<file path="src/rtl/xbar_rr_param_if.sv">
// Bus bundle for the xbar_rr_param crossbar: master-side lanes (m_*) and slave-side lanes (s_*).
// Lane i of each packed vector belongs to master i or slave i.
interface xbar_rr_param_if #(
  parameter int N_MST = 4,
  parameter int N_SLV = 4,
  parameter int AW    = 32,
  parameter int DW    = 32
);
  logic [N_MST-1:0]    m_req;
  logic [N_MST*AW-1:0] m_addr;
  logic [N_MST-1:0]    m_cmd;
  logic [N_MST*DW-1:0] m_wdata;
  logic [N_MST-1:0]    m_ack;
  logic [N_MST*DW-1:0] m_rdata;
  logic [N_MST-1:0]    m_err;

  logic [N_SLV-1:0]    s_req;
  logic [N_SLV*AW-1:0] s_addr;
  logic [N_SLV-1:0]    s_cmd;
  logic [N_SLV*DW-1:0] s_wdata;
  logic [N_SLV-1:0]    s_ack;
  logic [N_SLV*DW-1:0] s_rdata;

  modport master (output m_req, m_addr, m_cmd, m_wdata, input m_ack, m_rdata, m_err);
  modport slave  (input s_req, s_addr, s_cmd, s_wdata, output s_ack, s_rdata);
  modport xbar   (input m_req, m_addr, m_cmd, m_wdata, s_ack, s_rdata,
                  output m_ack, m_rdata, m_err, s_req, s_addr, s_cmd, s_wdata);
endinterface

</file>
<file path="src/rtl/xbar_rr_param.sv">
// N_MST x N_SLV crossbar with one round-robin IDLE/BUSY arbiter per slave port.
// Optional per-slave watchdog enabled by defining XBAR_TIMEOUT_EN.
module xbar_rr_param #(
  parameter int N_MST   = 4,
  parameter int N_SLV   = 4,
  parameter int AW      = 32,
  parameter int DW      = 32,
  parameter int TIMEOUT = 64
) (
  input  logic         clk,
  input  logic         reset,
  xbar_rr_param_if.xbar bus
);
  localparam int SW = $clog2(N_SLV);
  localparam int MW = $clog2(N_MST);

  typedef enum logic {IDLE = 1'b0, BUSY = 1'b1} state_t;

  state_t        state_r [N_SLV];
  state_t        state_s [N_SLV];
  logic [MW-1:0] gnt_r   [N_SLV];
  logic [MW-1:0] gnt_s   [N_SLV];
  logic [MW-1:0] ptr_r   [N_SLV];
  logic [MW-1:0] ptr_s   [N_SLV];
  logic [SW-1:0] dec_s   [N_MST];
  logic [N_SLV-1:0] done_s;
  logic [N_SLV-1:0] expire_s;

  // Slave index of each master taken from its top address bits
  always_comb begin
    for (int m = 0; m < N_MST; m++) begin
      dec_s[m] = bus.m_addr[m*AW + AW - 1 -: SW];
    end
  end

`ifdef XBAR_TIMEOUT_EN
  localparam int CW = 16;
  logic [CW-1:0] cnt_r [N_SLV];

  // Expiry: count reached TIMEOUT-1 and the slave is still silent (a real ack wins)
  always_comb begin
    expire_s = {N_SLV{1'b0}};
    for (int s = 0; s < N_SLV; s++) begin
      expire_s[s] = (state_r[s] == BUSY) && !bus.s_ack[s] && (cnt_r[s] == CW'(TIMEOUT - 1));
    end
  end

  // Watchdog counters: count BUSY cycles, clear whenever the slave is or goes IDLE
  always_ff @(posedge clk or negedge reset) begin
    if (!reset) begin
      for (int s = 0; s < N_SLV; s++) cnt_r[s] <= {CW{1'b0}};
    end else begin
      for (int s = 0; s < N_SLV; s++) begin
        if ((state_r[s] == BUSY) && !done_s[s]) cnt_r[s] <= cnt_r[s] + CW'(1);
        else                                    cnt_r[s] <= {CW{1'b0}};
      end
    end
  end
`else
  // No watchdog in this build: TIMEOUT can never be negative, so expiry is constant 0
  assign expire_s = (TIMEOUT < 0) ? {N_SLV{1'b1}} : {N_SLV{1'b0}};
`endif

  // A BUSY slave finishes on its own ack or on watchdog expiry
  always_comb begin
    done_s = {N_SLV{1'b0}};
    for (int s = 0; s < N_SLV; s++) begin
      done_s[s] = (state_r[s] == BUSY) && (bus.s_ack[s] || expire_s[s]);
    end
  end

  // Per-slave next state: round-robin pick from rr_ptr in IDLE, release on done in BUSY
  always_comb begin
    for (int s = 0; s < N_SLV; s++) begin
      logic          found;
      logic [MW:0]   sum;
      logic [MW-1:0] idx;
      state_s[s] = state_r[s];
      gnt_s[s]   = gnt_r[s];
      ptr_s[s]   = ptr_r[s];
      found      = 1'b0;
      sum        = {(MW+1){1'b0}};
      idx        = {MW{1'b0}};
      case (state_r[s])
        IDLE: begin
          for (int k = 0; k < N_MST; k++) begin
            sum = {1'b0, ptr_r[s]} + (MW+1)'(k);
            if (sum >= (MW+1)'(N_MST)) sum = sum - (MW+1)'(N_MST);
            else                       sum = sum;
            idx = sum[MW-1:0];
            if (!found && bus.m_req[idx] && (dec_s[idx] == SW'(s))) begin
              found    = 1'b1;
              gnt_s[s] = idx;
            end else begin
              found = found;
            end
          end
          if (found) state_s[s] = BUSY;
          else       state_s[s] = IDLE;
        end
        BUSY: begin
          if (done_s[s]) begin
            state_s[s] = IDLE;
            ptr_s[s]   = (gnt_r[s] == MW'(N_MST - 1)) ? {MW{1'b0}} : gnt_r[s] + MW'(1);
          end else begin
            state_s[s] = BUSY;
          end
        end
        default: state_s[s] = IDLE;
      endcase
    end
  end

  // Arbiter state registers
  always_ff @(posedge clk or negedge reset) begin
    if (!reset) begin
      for (int s = 0; s < N_SLV; s++) begin
        state_r[s] <= IDLE;
        gnt_r[s]   <= {MW{1'b0}};
        ptr_r[s]   <= {MW{1'b0}};
      end
    end else begin
      for (int s = 0; s < N_SLV; s++) begin
        state_r[s] <= state_s[s];
        gnt_r[s]   <= gnt_s[s];
        ptr_r[s]   <= ptr_s[s];
      end
    end
  end

  // Forward the granted master to its slave and route completion back; all zero when IDLE
  always_comb begin
    bus.s_req   = {N_SLV{1'b0}};
    bus.s_addr  = {(N_SLV*AW){1'b0}};
    bus.s_cmd   = {N_SLV{1'b0}};
    bus.s_wdata = {(N_SLV*DW){1'b0}};
    bus.m_ack   = {N_MST{1'b0}};
    bus.m_rdata = {(N_MST*DW){1'b0}};
    bus.m_err   = {N_MST{1'b0}};
    for (int s = 0; s < N_SLV; s++) begin
      if (state_r[s] == BUSY) begin
        bus.s_req[s]              = bus.m_req[gnt_r[s]];
        bus.s_addr[s*AW +: AW]    = bus.m_addr[int'(gnt_r[s])*AW +: AW];
        bus.s_cmd[s]              = bus.m_cmd[gnt_r[s]];
        bus.s_wdata[s*DW +: DW]   = bus.m_wdata[int'(gnt_r[s])*DW +: DW];
        if (done_s[s]) begin
          bus.m_ack[gnt_r[s]] = 1'b1;
          bus.m_err[gnt_r[s]] = expire_s[s];
          bus.m_rdata[int'(gnt_r[s])*DW +: DW] = bus.s_ack[s] ? bus.s_rdata[s*DW +: DW] : {DW{1'b0}};
        end else begin
          bus.m_ack[gnt_r[s]] = 1'b0;
        end
      end else begin
        bus.s_req[s] = 1'b0;
      end
    end
  end
endmodule

</file>
<file path="src/flat_wrapper.sv">
// flat-port wrapper written by rule: the top's interface ports become plain ports
module xbar_rr_param_flat 
#(
  parameter int N_MST   = 4,
  parameter int N_SLV   = 4,
  parameter int AW      = 32,
  parameter int DW      = 32,
  parameter int TIMEOUT = 64
)
  (clk, reset, bus_m_req, bus_m_addr, bus_m_cmd, bus_m_wdata, bus_s_ack, bus_s_rdata, bus_m_ack, bus_m_rdata, bus_m_err, bus_s_req, bus_s_addr, bus_s_cmd, bus_s_wdata);
  xbar_rr_param_if #(.N_MST(N_MST), .N_SLV(N_SLV), .AW(AW), .DW(DW)) bus_i ();
  input  logic clk;
  input  logic reset;
  input wire logic [$bits(bus_i.m_req)-1:0] bus_m_req;
  input wire logic [$bits(bus_i.m_addr)-1:0] bus_m_addr;
  input wire logic [$bits(bus_i.m_cmd)-1:0] bus_m_cmd;
  input wire logic [$bits(bus_i.m_wdata)-1:0] bus_m_wdata;
  input wire logic [$bits(bus_i.s_ack)-1:0] bus_s_ack;
  input wire logic [$bits(bus_i.s_rdata)-1:0] bus_s_rdata;
  output wire logic [$bits(bus_i.m_ack)-1:0] bus_m_ack;
  output wire logic [$bits(bus_i.m_rdata)-1:0] bus_m_rdata;
  output wire logic [$bits(bus_i.m_err)-1:0] bus_m_err;
  output wire logic [$bits(bus_i.s_req)-1:0] bus_s_req;
  output wire logic [$bits(bus_i.s_addr)-1:0] bus_s_addr;
  output wire logic [$bits(bus_i.s_cmd)-1:0] bus_s_cmd;
  output wire logic [$bits(bus_i.s_wdata)-1:0] bus_s_wdata;
  assign bus_i.m_req = bus_m_req;
  assign bus_i.m_addr = bus_m_addr;
  assign bus_i.m_cmd = bus_m_cmd;
  assign bus_i.m_wdata = bus_m_wdata;
  assign bus_i.s_ack = bus_s_ack;
  assign bus_i.s_rdata = bus_s_rdata;
  assign bus_m_ack = bus_i.m_ack;
  assign bus_m_rdata = bus_i.m_rdata;
  assign bus_m_err = bus_i.m_err;
  assign bus_s_req = bus_i.s_req;
  assign bus_s_addr = bus_i.s_addr;
  assign bus_s_cmd = bus_i.s_cmd;
  assign bus_s_wdata = bus_i.s_wdata;
  xbar_rr_param #(.N_MST(N_MST), .N_SLV(N_SLV), .AW(AW), .DW(DW), .TIMEOUT(TIMEOUT)) u_core (.clk(clk), .reset(reset), .bus(bus_i));
endmodule
</file>
<file path="config.mk">
export PLATFORM = asap7
export DESIGN_NAME = xbar_rr_param_flat
export DESIGN_NICKNAME = d
export VERILOG_FILES = /design/src/rtl/xbar_rr_param_if.sv /design/src/rtl/xbar_rr_param.sv /design/src/flat_wrapper.sv
export SDC_FILE = /design/constraint.sdc
export NUM_CORES = 1
export LEC_CHECK = 0
export BUFFER_PORTS_ARGS = -buffer_cell BUFx2_ASAP7_75t_R
export CORE_AREA = 0.5 0.5 23.2 32.5
export CORNER = BC
export CTS_BUF_LIST = BUFx8_ASAP7_75t_R
export CTS_CLUSTER_SIZE = 20
export DETAILED_ROUTE_END_ITERATION = 10
export DIE_AREA = 0 0 23.7 33
export PLACE_DENSITY = 0.66
export SYNTH_ARGS = -nofsm -noshare
export SYNTH_HDL_FRONTEND = slang
export SYNTH_SLANG_ARGS = --single-unit
</file>
<file path="constraint.sdc">
# times in ps, capacitances in fF
create_clock -name clk -period 470 [get_ports clk]
set_clock_uncertainty 10 [all_clocks]
set_input_delay 23.5 -clock clk [delete_from_list [all_inputs] [get_ports clk]]
set_output_delay 23.5 -clock clk [all_outputs]
set_load 3 [all_outputs]
</file>
==> results of run 1 <==
## power groups by stage
| stage | registers, uW | logic [uW] | clock network, uW |
|---|---|---|---|
| after global routing | 181 | 5450 | 51.5 |
| after detailed placement | 178 | 5190 | 0 |
| final | 177 | 5290 | 49.9 |
| after floorplan | 137 | 4080 | 0 |
| after global placement | 178 | 5180 | 0 |
| after CTS | 177 | 5200 | 49.5 |
## tightest hold or removal path, stage by stage
cell	delay [ps]
BUFx2	13
AND3x1	12
AO21x1	12
## layer usage
metal / GRT usage (%) / vias to the layer above / part of all wire (%)
M2: 31.5 / 15400 / 30
M7: 0 / - / 0.029
M3: 31.0 / 3138 / 47
M4: 6.37 / 485 / 18
M5: 3.89 / 8 / 4.9
M6: 0 / 4 / 0
M1: - / 10800 / -
## cell usage after synthesis, types with 22 or more instances
| cell type | count |
|---|---|
| OA211x2 | 594 |
| AO21x1 | 471 |
| AND2x2 | 364 |
| BUFx2 | 305 |
| INVx1 | 297 |
| NAND2x1 | 225 |
| OR2x2 | 164 |
| AO32x1 | 103 |
| AO221x1 | 31 |
| AND3x1 | 29 |
| OR3x1 | 23 |
| OA21x2 | 22 |
## logic make-up after synthesis
family | Yosys count | synth area share, %
other | 2 | 0.0350
buffers and inverters | 609 | 14.5
AND/OR/NAND/NOR | 840 | 29.6
AO/OA/AOI/OAI | 1243 | 52.7
flip-flops | 20 | 3.03
XOR/XNOR | 2 | 0.128
## state kept, by name, indices dropped and copies added (netlist names)
name / count
u_core.gnt_r: 8
u_core.ptr_r: 8
u_core.state_r: 4
## cells in the final DEF (no fill, tap or decap), types with 29 or more instances in the layout
| cell | Yosys | routed |
|---|---|---|
| AND2x2 | 364 | 364 |
| OR2x2 | 164 | 164 |
| AO32x1 | 103 | 103 |
| AND3x1 | 29 | 29 |
| AO221x1 | 31 | 31 |
| OA211x2 | 594 | 594 |
| INVx1 | 297 | 290 |
| NAND2x1 | 225 | 225 |
| BUFx2 | 305 | 796 |
| AO21x1 | 471 | 471 |
## worst min path at each step
stage / slack, ps / end / startpoint
after CTS: 3 / u_core.state_r[0]$_DFF_PN0_ / bus_s_ack[3]
after global placement: 24 / u_core.ptr_r[6]$_DFFE_PN0P_ / reset
final: 5 / u_core.ptr_r[2]$_DFFE_PN0P_ / bus_s_ack[2]
after floorplan: -3 / u_core.gnt_r[0]$_DFFE_PN0P_ / reset
after detailed placement: 25 / u_core.ptr_r[6]$_DFFE_PN0P_ / reset
after global routing: 5 / u_core.ptr_r[2]$_DFFE_PN0P_ / bus_s_ack[2]
## final cells by class
type,instances,area (um^2),share of cell area [%]
multi-input cells,2085,206,69.3
repair buffers,831,62.2,20.9
inverters,299,13.2,4.44
flip-flops and latches,20,7.58,2.55
well taps,236,6.88,2.31
tie cells,24,1.05,0.353
clock buffers,3,0.525,0.176
## metrics by stage
step | util [%] | hold WS [ps] | area, um^2 | power [uW]
after floorplan | - | -3.40 | 251 | 4210
final | 41.3 | 4.86 | 298 | 5520
after detailed placement | 41.1 | 24.5 | 296 | 5370
after global placement | 41.1 | 23.8 | 296 | 5360
after CTS | 41.2 | 2.65 | 297 | 5420
after global routing | 41.3 | 4.76 | 298 | 5680
==> impl_metrics.yaml, run 1 <==
floorplanning:
  die_w_um: 23.7
  core_um2: 721
  std_cell_rows: 118
  die_area_um2: 782
  io_pins: 798
  start_util_pct: 34.7
  die_h_um: 33
synthesis:
  yosys_most_used_dff: "DFFASRHQNx1"
  yosys_warnings: 1
  syn_area_per_cell_um2: 0.0921
  netlist_area_um2: 250
  netlist_instances: 2716
  synth.yosys.seq_area_share_pct: 3.03
  synthArstFlopShare_pct: 100
  yosys.area.top_type: "OA211x2"
  synth-seq-cells: 20
  ys_top_cells_by_area: "OA211x2, AO21x1, AND2x2"
  synth_top_area_share_pct: 27.7
  synth_cell_types: 35
route:
  final_antenna_net_count: 0
  drt-total-wl_um: 10400
  via_per_inst: 8.54
  wl_per_cell_um: 2.96
  routed-via-count: 29900
  dr.pass1.iters: 5
  wl_m3_um: 4900
  wirelength_m2_um: 3140
  wl_m4_um: 1820
  first_iter_violations: 880
  post-route-drc-count: 0
clock_tree:
  cts_setup_buffers: 0
  h-tree-depth: 1
  cts.reportedPaths.clkPinSlew_ps: 12
  clk_latency_ps: 35
  cts_buffers: 3
  clockRootBuffer: "BUFx8"
  cts_resized: 0
  tritoncts: "done"
  cts.sinks: 20
  clockBufferDepth: 2
  holdBufCountCts: 3
critical_path:
  regToRegSetupSlack_ps: 169
  cp_data_required_time_ps: 437
  start_kind: "register"
  worstSetupPathType: "reg2out"
  crit_end: "bus_s_wdata[41]"
  arrival_ps: 423
  path_buf_inv: 4
  critical_path_depth: 7
  slowest_stage: "DFFASRHQNx1"
  reg2reg_depth: 4
  max_stage_delay_ps: 73
  reg2reg_to: "u_core.ptr_r[3]$_DFFE_PN0P_"
  startpoint: "u_core.gnt_r[4]$_DFFE_PN0P_"
  path_max_fanout: 88
  critPathTopFamily: "buffers and inverters"
  crit_top_cell: "OA211x2"
  cp-end-kind: "output port"
  r2r_start: "u_core.gnt_r[3]$_DFFE_PN0P_"
  cp_cell_sequence: "BUFx6f -> BUFx16f -> NAND2x1 -> OA211x2 -> INVx1 -> OA211x2 -> BUFx2"
sta:
  slew_violations: 0
  final_hold_viol_count: 0
  tightest_slew_ps: 315
  finalWorstSetupSlack_ps: 13.1
  setup_tns_ps: 0
  finalCritPeriodShare_pct: 97.2
  rsz0062_at_grt: "false"
  max-slew-margin-rel_pct: 1.47
  finalSetupViolCount: 0
  period_minus_slack_ps: 457
  max_freq_mhz: 2190
min_path:
  hold_depth: 3
  hold_path.class: "in2reg"
power_and_ir_drop:
  irDropWorstVdd_mv: 4.23
  p_comb_share_pct: 95.9
  clockPowerShare_pct: 0.9
  swShare_pct: 49.3
  p_int_uw: 2800
  powerDensity_mw_per_mm2: 18500
  p_leak_uw: 0.211
  seqPwrFrac_pct: 3.2
  switchingPower_uw: 2720
outcome:
  outcome: "complete, no violations"
global_routing:
  grt_pass1_vias: 25400
  grt_first_pass_wirelength_um: 14800
  grt_max_degree: 141
  grt_overflow_total: 0
  grt_usage_pct: 15.0
placed_design:
  place_congestion: 0.630
  place_ws_ps: 116
  numPortBuffers: 793
  post-place-cells: 3489
  dp.final_hpwl_um: 7310
finish:
  fin_cells: 3498
  nFillCells: 4092
  area_growth_pct: 19.0
  final_nets: 3662
  diodes: 0
  drive_gt1_share_pct: 61.4
run:
  max_cap_violations: 0
(Power assumes the default switching activity.)
==> run 2: changes to the inputs <==
Settings changed: ABC_AREA set to 1, CORE_AREA 0.5 0.5 23.2 32.5 to 0.5 0.5 22.2 31, DIE_AREA 0 0 23.7 33 to 0 0 22.7 31.5, PLACE_DENSITY 0.66 to 0.67.
==> impl_metrics.yaml, run 2 <==
clock_tree:
  cts.sinks: 20
  cts_buffers: 3
  clk_latency_ps: 35
  cts_resized: 0
  cts_setup_buffers: 0
  clockBufferDepth: 2
  tritoncts: "done"
  cts.reportedPaths.clkPinSlew_ps: 12
  clockRootBuffer: "BUFx8"
  h-tree-depth: 1
  holdBufCountCts: 5
synthesis:
  yosys.area.top_type: "AO22x1"
  synth_top_area_share_pct: 26.9
  yosys_warnings: 1
  netlist_instances: 2169
  synth-seq-cells: 20
  synth_commonest_cells: "OA21x2, AO22x1, BUFx2"
  ys_top_cells_by_area: "AO22x1, OA21x2, AO21x1"
  synth.yosys.seq_area_share_pct: 3.34
  synth.most_common_cell: "OA21x2"
  netlist_area_um2: 227
  synthArstFlopShare_pct: 100
  syn_area_per_cell_um2: 0.105
  yosys_most_used_dff: "DFFASRHQNx1"
  synth_cell_types: 38
sta:
  finalSetupViolCount: 0
  finalCritPeriodShare_pct: 87.5
  final_hold_viol_count: 0
  setup_tns_ps: 0
  slew_violations: 0
  period_minus_slack_ps: 411
  tightest_slew_ps: 278
  holdWs_ps: 3.38
  max-slew-margin-rel_pct: 13.2
  max_freq_mhz: 2430
  rsz0062_at_grt: "false"
floorplanning:
  start_util_pct: 34.7
  die_area_um2: 715
  die_h_um: 31.5
  die_w_um: 22.7
  std_cell_rows: 112
  core_um2: 655
  io_pins: 798
power_and_ir_drop:
  p_int_uw: 2680
  powerDensity_mw_per_mm2: 20700
  irDropWorstVdd_mv: 6.92
  clockPowerShare_pct: 0.9
  p_leak_uw: 0.167
  swShare_pct: 53.2
  p_comb_share_pct: 95.5
  seqPwrFrac_pct: 3.6
  switchingPower_uw: 3050
global_routing:
  grt_max_degree: 94
  grt_pass1_vias: 23800
  grt_usage_pct: 17.0
  grt_first_pass_wirelength_um: 15000
  grt_overflow_total: 0
critical_path:
  path_max_fanout: 31
  startpoint: "u_core.state_r[0]$_DFF_PN0_"
  crit_end: "bus_m_rdata[126]"
  r2r_start: "u_core.ptr_r[6]$_DFFE_PN0P_"
  reg2reg_depth: 11
  arrival_ps: 378
  regToRegSetupSlack_ps: 171
  cp_data_required_time_ps: 437
  cp-end-kind: "output port"
  reg2reg_to: "u_core.gnt_r[6]$_DFFE_PN0P_"
  start_kind: "register"
  worstSetupPathType: "reg2out"
route:
  wl_per_cell_um: 3.60
  first_iter_violations: 576
  final_antenna_net_count: 0
  drt-total-wl_um: 10800
  routed-via-count: 27800
  post-route-drc-count: 0
  dr.pass1.iters: 5
  via_per_inst: 9.29
min_path:
  hold_path.class: "in2reg"
finish:
  reg.largest.list: "u_core.gnt_r (8), u_core.ptr_r (8), u_core.state_r (4)"
  final_cell_mix: "BUFx2, OA21x2, AO22x1, AO21x1, NAND2x1"
  drive_gt1_share_pct: 52.1
  final_common_cell: "BUFx2"
  final_nets: 3166
  area_growth_pct: 21.9
  diodes: 0
placed_design:
  dp.final_hpwl_um: 7590
  numPortBuffers: 793
  place_congestion: 0.621
outcome:
  outcome: "complete, no violations"
run:
  max_cap_violations: 0
[run 2: cell count changes after synthesis, moves of 63 or more]
cell,change
BUFx2,-63
AO22x1,+466
AO21x1,-262
OA21x2,+472
NAND2x1,-67
OA211x2,-594
AND2x2,-330
INVx1,-191
OR2x2,-164
[run 2: power by group through the flow]
stage | Clock (uW) | Sequential [uW] | Combinational [uW]
after floorplan | 0 | 147 | 4120
after global placement | 0 | 206 | 5360
after detailed placement | 0 | 207 | 5360
after CTS | 51.6 | 205 | 5380
after global routing | 53.9 | 210 | 5590
final | 51.0 | 205 | 5470
[run 2: stage by stage]
stage / instance area (um^2) / power (uW) / std cells / setup slack, ps / util [%]
floorplan: 228 / 4260 / 2191 / 229 / -
global placement: 276 / 5560 / 2982 / 118 / 42.2
detailed placement: 276 / 5570 / 2982 / 117 / 42.2
CTS: 277 / 5630 / 2990 / 76.6 / 42.3
global route: 277 / 5860 / 2990 / 57.8 / 42.3
finish: 277 / 5730 / 2990 / 58.5 / 42.3
[run 2: area by class of cell]
cell class / count / area [um^2]
timing repair buffer: 835 / 61.6
fill: 3557 / 378
clock buffer: 3 / 0.525
inverter: 116 / 5.34
tie: 24 / 1.05
tap: 224 / 6.53
multi-input combinational: 1768 / 194
sequential: 20 / 7.58
[run 2: per-layer routing]
layer | GRT usage [%] | wire (um) | vias to the layer above
M5 | 6.37 | 665 | 2
M2 | 35.3 | 3120 | 14500
M6 | 0 | 0 | 2
M7 | 0.0694 | 4 | -
M3 | 33.8 | 5000 | 3291
M4 | 7.30 | 1990 | 500
M1 | - | - | 9465
[run 2: critical path, cell delays in order (launching register included)]
cell and delay, ps:
DFFASRHQNx1 47, INVx2 28, AND2x2 52, BUFx3 37
AND2x2 25, BUFx3 33, AO21x1 31, AO21x1 16
OA21x2 14, BUFx2 17
[run 2: worst min-delay path by stage]
stage / startpoint / to / cells after the start
2_1_floorplan: reset / u_core.gnt_r[0]$_DFFE_PN0P_ / 0
3_3_place_gp: reset / u_core.ptr_r[5]$_DFFE_PN0P_ / 1
3_5_place_dp: reset / u_core.ptr_r[5]$_DFFE_PN0P_ / 1
4_1_cts: bus_s_ack[2] / u_core.state_r[1]$_DFF_PN0_ / 3
5_1_grt: bus_s_ack[2] / u_core.state_r[1]$_DFF_PN0_ / 3
6_report: bus_s_ack[2] / u_core.state_r[1]$_DFF_PN0_ / 3
[run 2: kinds of logic (layout without fill, tap and decap cells)]
kind of cell,Yosys count,after routing,share of synthesized area [%]
XOR/XNOR,9,9,0.648
other,2,24,0.0385
flip-flops,20,20,3.34
AO/OA/AOI/OAI,1388,1388,69.7
AND/OR/NAND/NOR,371,371,15.1
buffers and inverters,379,954,11.1
==> run 3: changes to the inputs <==
Clock period 470 ps to 520 ps, I/O delays scaled along.
==> impl_metrics.yaml, run 3 (synthesized netlist as in run 2, its figures left out) <==
outcome:
  outcome: "complete, no violations"
power_and_ir_drop:
  powerDensity_mw_per_mm2: 18800
  p_leak_uw: 0.166
  irDropWorstVdd_mv: 6.46
sta:
  final_hold_viol_count: 0
  slew_violations: 0
  tightest_slew_ps: 263
  max_freq_mhz: 2320
  rsz0062_at_grt: "false"
  max-slew-margin-rel_pct: 17.7
  setup_tns_ps: 0
  period_minus_slack_ps: 431
  finalSetupViolCount: 0
  finalWorstSetupSlack_ps: 89.2
  finalCritPeriodShare_pct: 82.8
placed_design:
  placed_cell_area_um2: 275
  numPortBuffers: 793
  dp.final_hpwl_um: 7490
  place_congestion: 0.626
  place_ws_ps: 128
global_routing:
  grt.busiest_layer: "M3"
  grt_max_degree: 100
  grt_first_pass_wirelength_um: 15000
  grt_overflow_total: 0
  use_m4_pct: 7.56
  grt_pass1_vias: 23800
  grt_usage_pct: 16.9
  m3_usage_pct: 34.3
  grt_use_m2_pct: 33.9
route:
  via_per_inst: 9.25
  dr.pass1.iters: 6
  final_antenna_net_count: 0
  routed-via-count: 27600
  drt-total-wl_um: 10800
  first_iter_violations: 598
  wl_per_cell_um: 3.61
  post-route-drc-count: 0
clock_tree:
  cts.reportedPaths.clkPinSlew_ps: 13
  cts_buffers: 3
  clk_latency_ps: 35
  cts_resized: 0
  clockBufferDepth: 2
  h-tree-depth: 1
  cts.sinks: 20
  tritoncts: "done"
  clockRootBuffer: "BUFx8"
floorplanning:
  core_um2: 655
  std_cell_rows: 112
  start_util_pct: 34.7
  die_area_um2: 715
  die_w_um: 22.7
  die_h_um: 31.5
  io_pins: 798
critical_path:
  path_max_fanout: 35
  crit_top_cell: "NOR2x1"
  path_buf_inv: 1
  regToRegSetupSlack_ps: 218
  r2r_start: "u_core.ptr_r[6]$_DFFE_PN0P_"
  worstSetupPathType: "reg2out"
  cp_cell_sequence: "NOR2x1 -> AND2x2 -> NOR2x1 -> AND3x1 -> OA22x2 -> AO21x1 -> BUFx2"
  max_stage_delay_ps: 108
  critPathTopFamily: "simple AND/OR/NAND/NOR gates"
  start_kind: "register"
  reg2reg_to: "u_core.gnt_r[6]$_DFFE_PN0P_"
  slowest_stage: "NOR2x1"
  cp_data_required_time_ps: 484
  cp-end-kind: "output port"
  arrival_ps: 395
  reg2reg_depth: 11
finish:
  diodes: 0
  area_growth_pct: 21.6
  final_common_cell: "BUFx2"
  reg.largest.list: "u_core.gnt_r (8), u_core.ptr_r (8), u_core.state_r (4)"
  final_cell_mix: "BUFx2, OA21x2, AO22x1, AO21x1, NAND2x1"
  final_nets: 3157
  drive_gt1_share_pct: 51.9
  final_area_um2: 276
min_path:
  hold_path.class: "in2async"
run:
  max_cap_violations: 0
[run 3: cell types whose count changed in the layout (fill, tap and decap cells not counted), sizes merged]
cell	previous run	this run
BUF	838	830
[run 3: power breakdown]
part	leakage (uW)	internal, uW	switching [uW]
Combinational	0.163	2290	2660
Clock	0.000609	34.8	20.3
Sequential	0.00232	105	81.5
Total	0.166	2430	2760
[run 3: cell type report]
cell class | instances | area, um^2
fill | 3554 | 379
multi-input combinational | 1768 | 194
timing repair buffer | 826 | 60.7
sequential | 20 | 7.58
tap | 224 | 6.53
inverter | 116 | 5.34
tie | 24 | 1.05
clock buffer | 4 | 0.700
[run 3: what timing repair did]
action                                 in CTS  in global routing
setup buffers                               0                  0
hold buffers                                3                  0
endpoints found under the hold margin      22                  0
setup endpoints to repair                   0                  0
[run 3: metal layers]
layer	vias up	wire length [um]
M1	9448	-
M2	14400	2990
M3	3261	5060
M4	494	1990
M5	14	659
M6	8	43
M7	-	12
[run 3: metrics by stage]
stage                     util [%]  hold slack, ps  instances  total power (uW)
after floorplan                  -          -0.903       2191              3850
after global placement        42.0            28.3       2975              5040
after detailed placement      42.0            28.5       2975              5040
after CTS                     42.2            2.17       2982              5110
after global routing          42.2            2.35       2982              5320
final                         42.2           0.859       2982              5190
[run 3: worst max path at each step]
stage	startpoint	slack, ps	cells past startpoint	end
final	u_core.state_r[2]$_DFF_PN0_	89	7	bus_m_rdata[41]
after global routing	u_core.state_r[0]$_DFF_PN0_	82	8	bus_m_rdata[52]
after CTS	u_core.state_r[0]$_DFF_PN0_	88	8	bus_m_rdata[52]
after detailed placement	u_core.state_r[0]$_DFF_PN0_	128	8	bus_m_rdata[52]
after global placement	u_core.state_r[0]$_DFF_PN0_	130	8	bus_m_rdata[52]
after floorplan	u_core.gnt_r[4]$_DFFE_PN0P_	276	9	bus_m_rdata[89]
[run 3: worst register-to-register path: stages, from the launching register on]
cell and delay (ps):
DFFASRHQNx1 95, INVx2 39, NOR2x1 17, NOR2x1 18, NAND2x1 13, NAND2x2 16
NOR2x2 15, NAND2x1 16, OAI21x1 14, INVx2 14, OAI21x1 11, NAND2x1 11
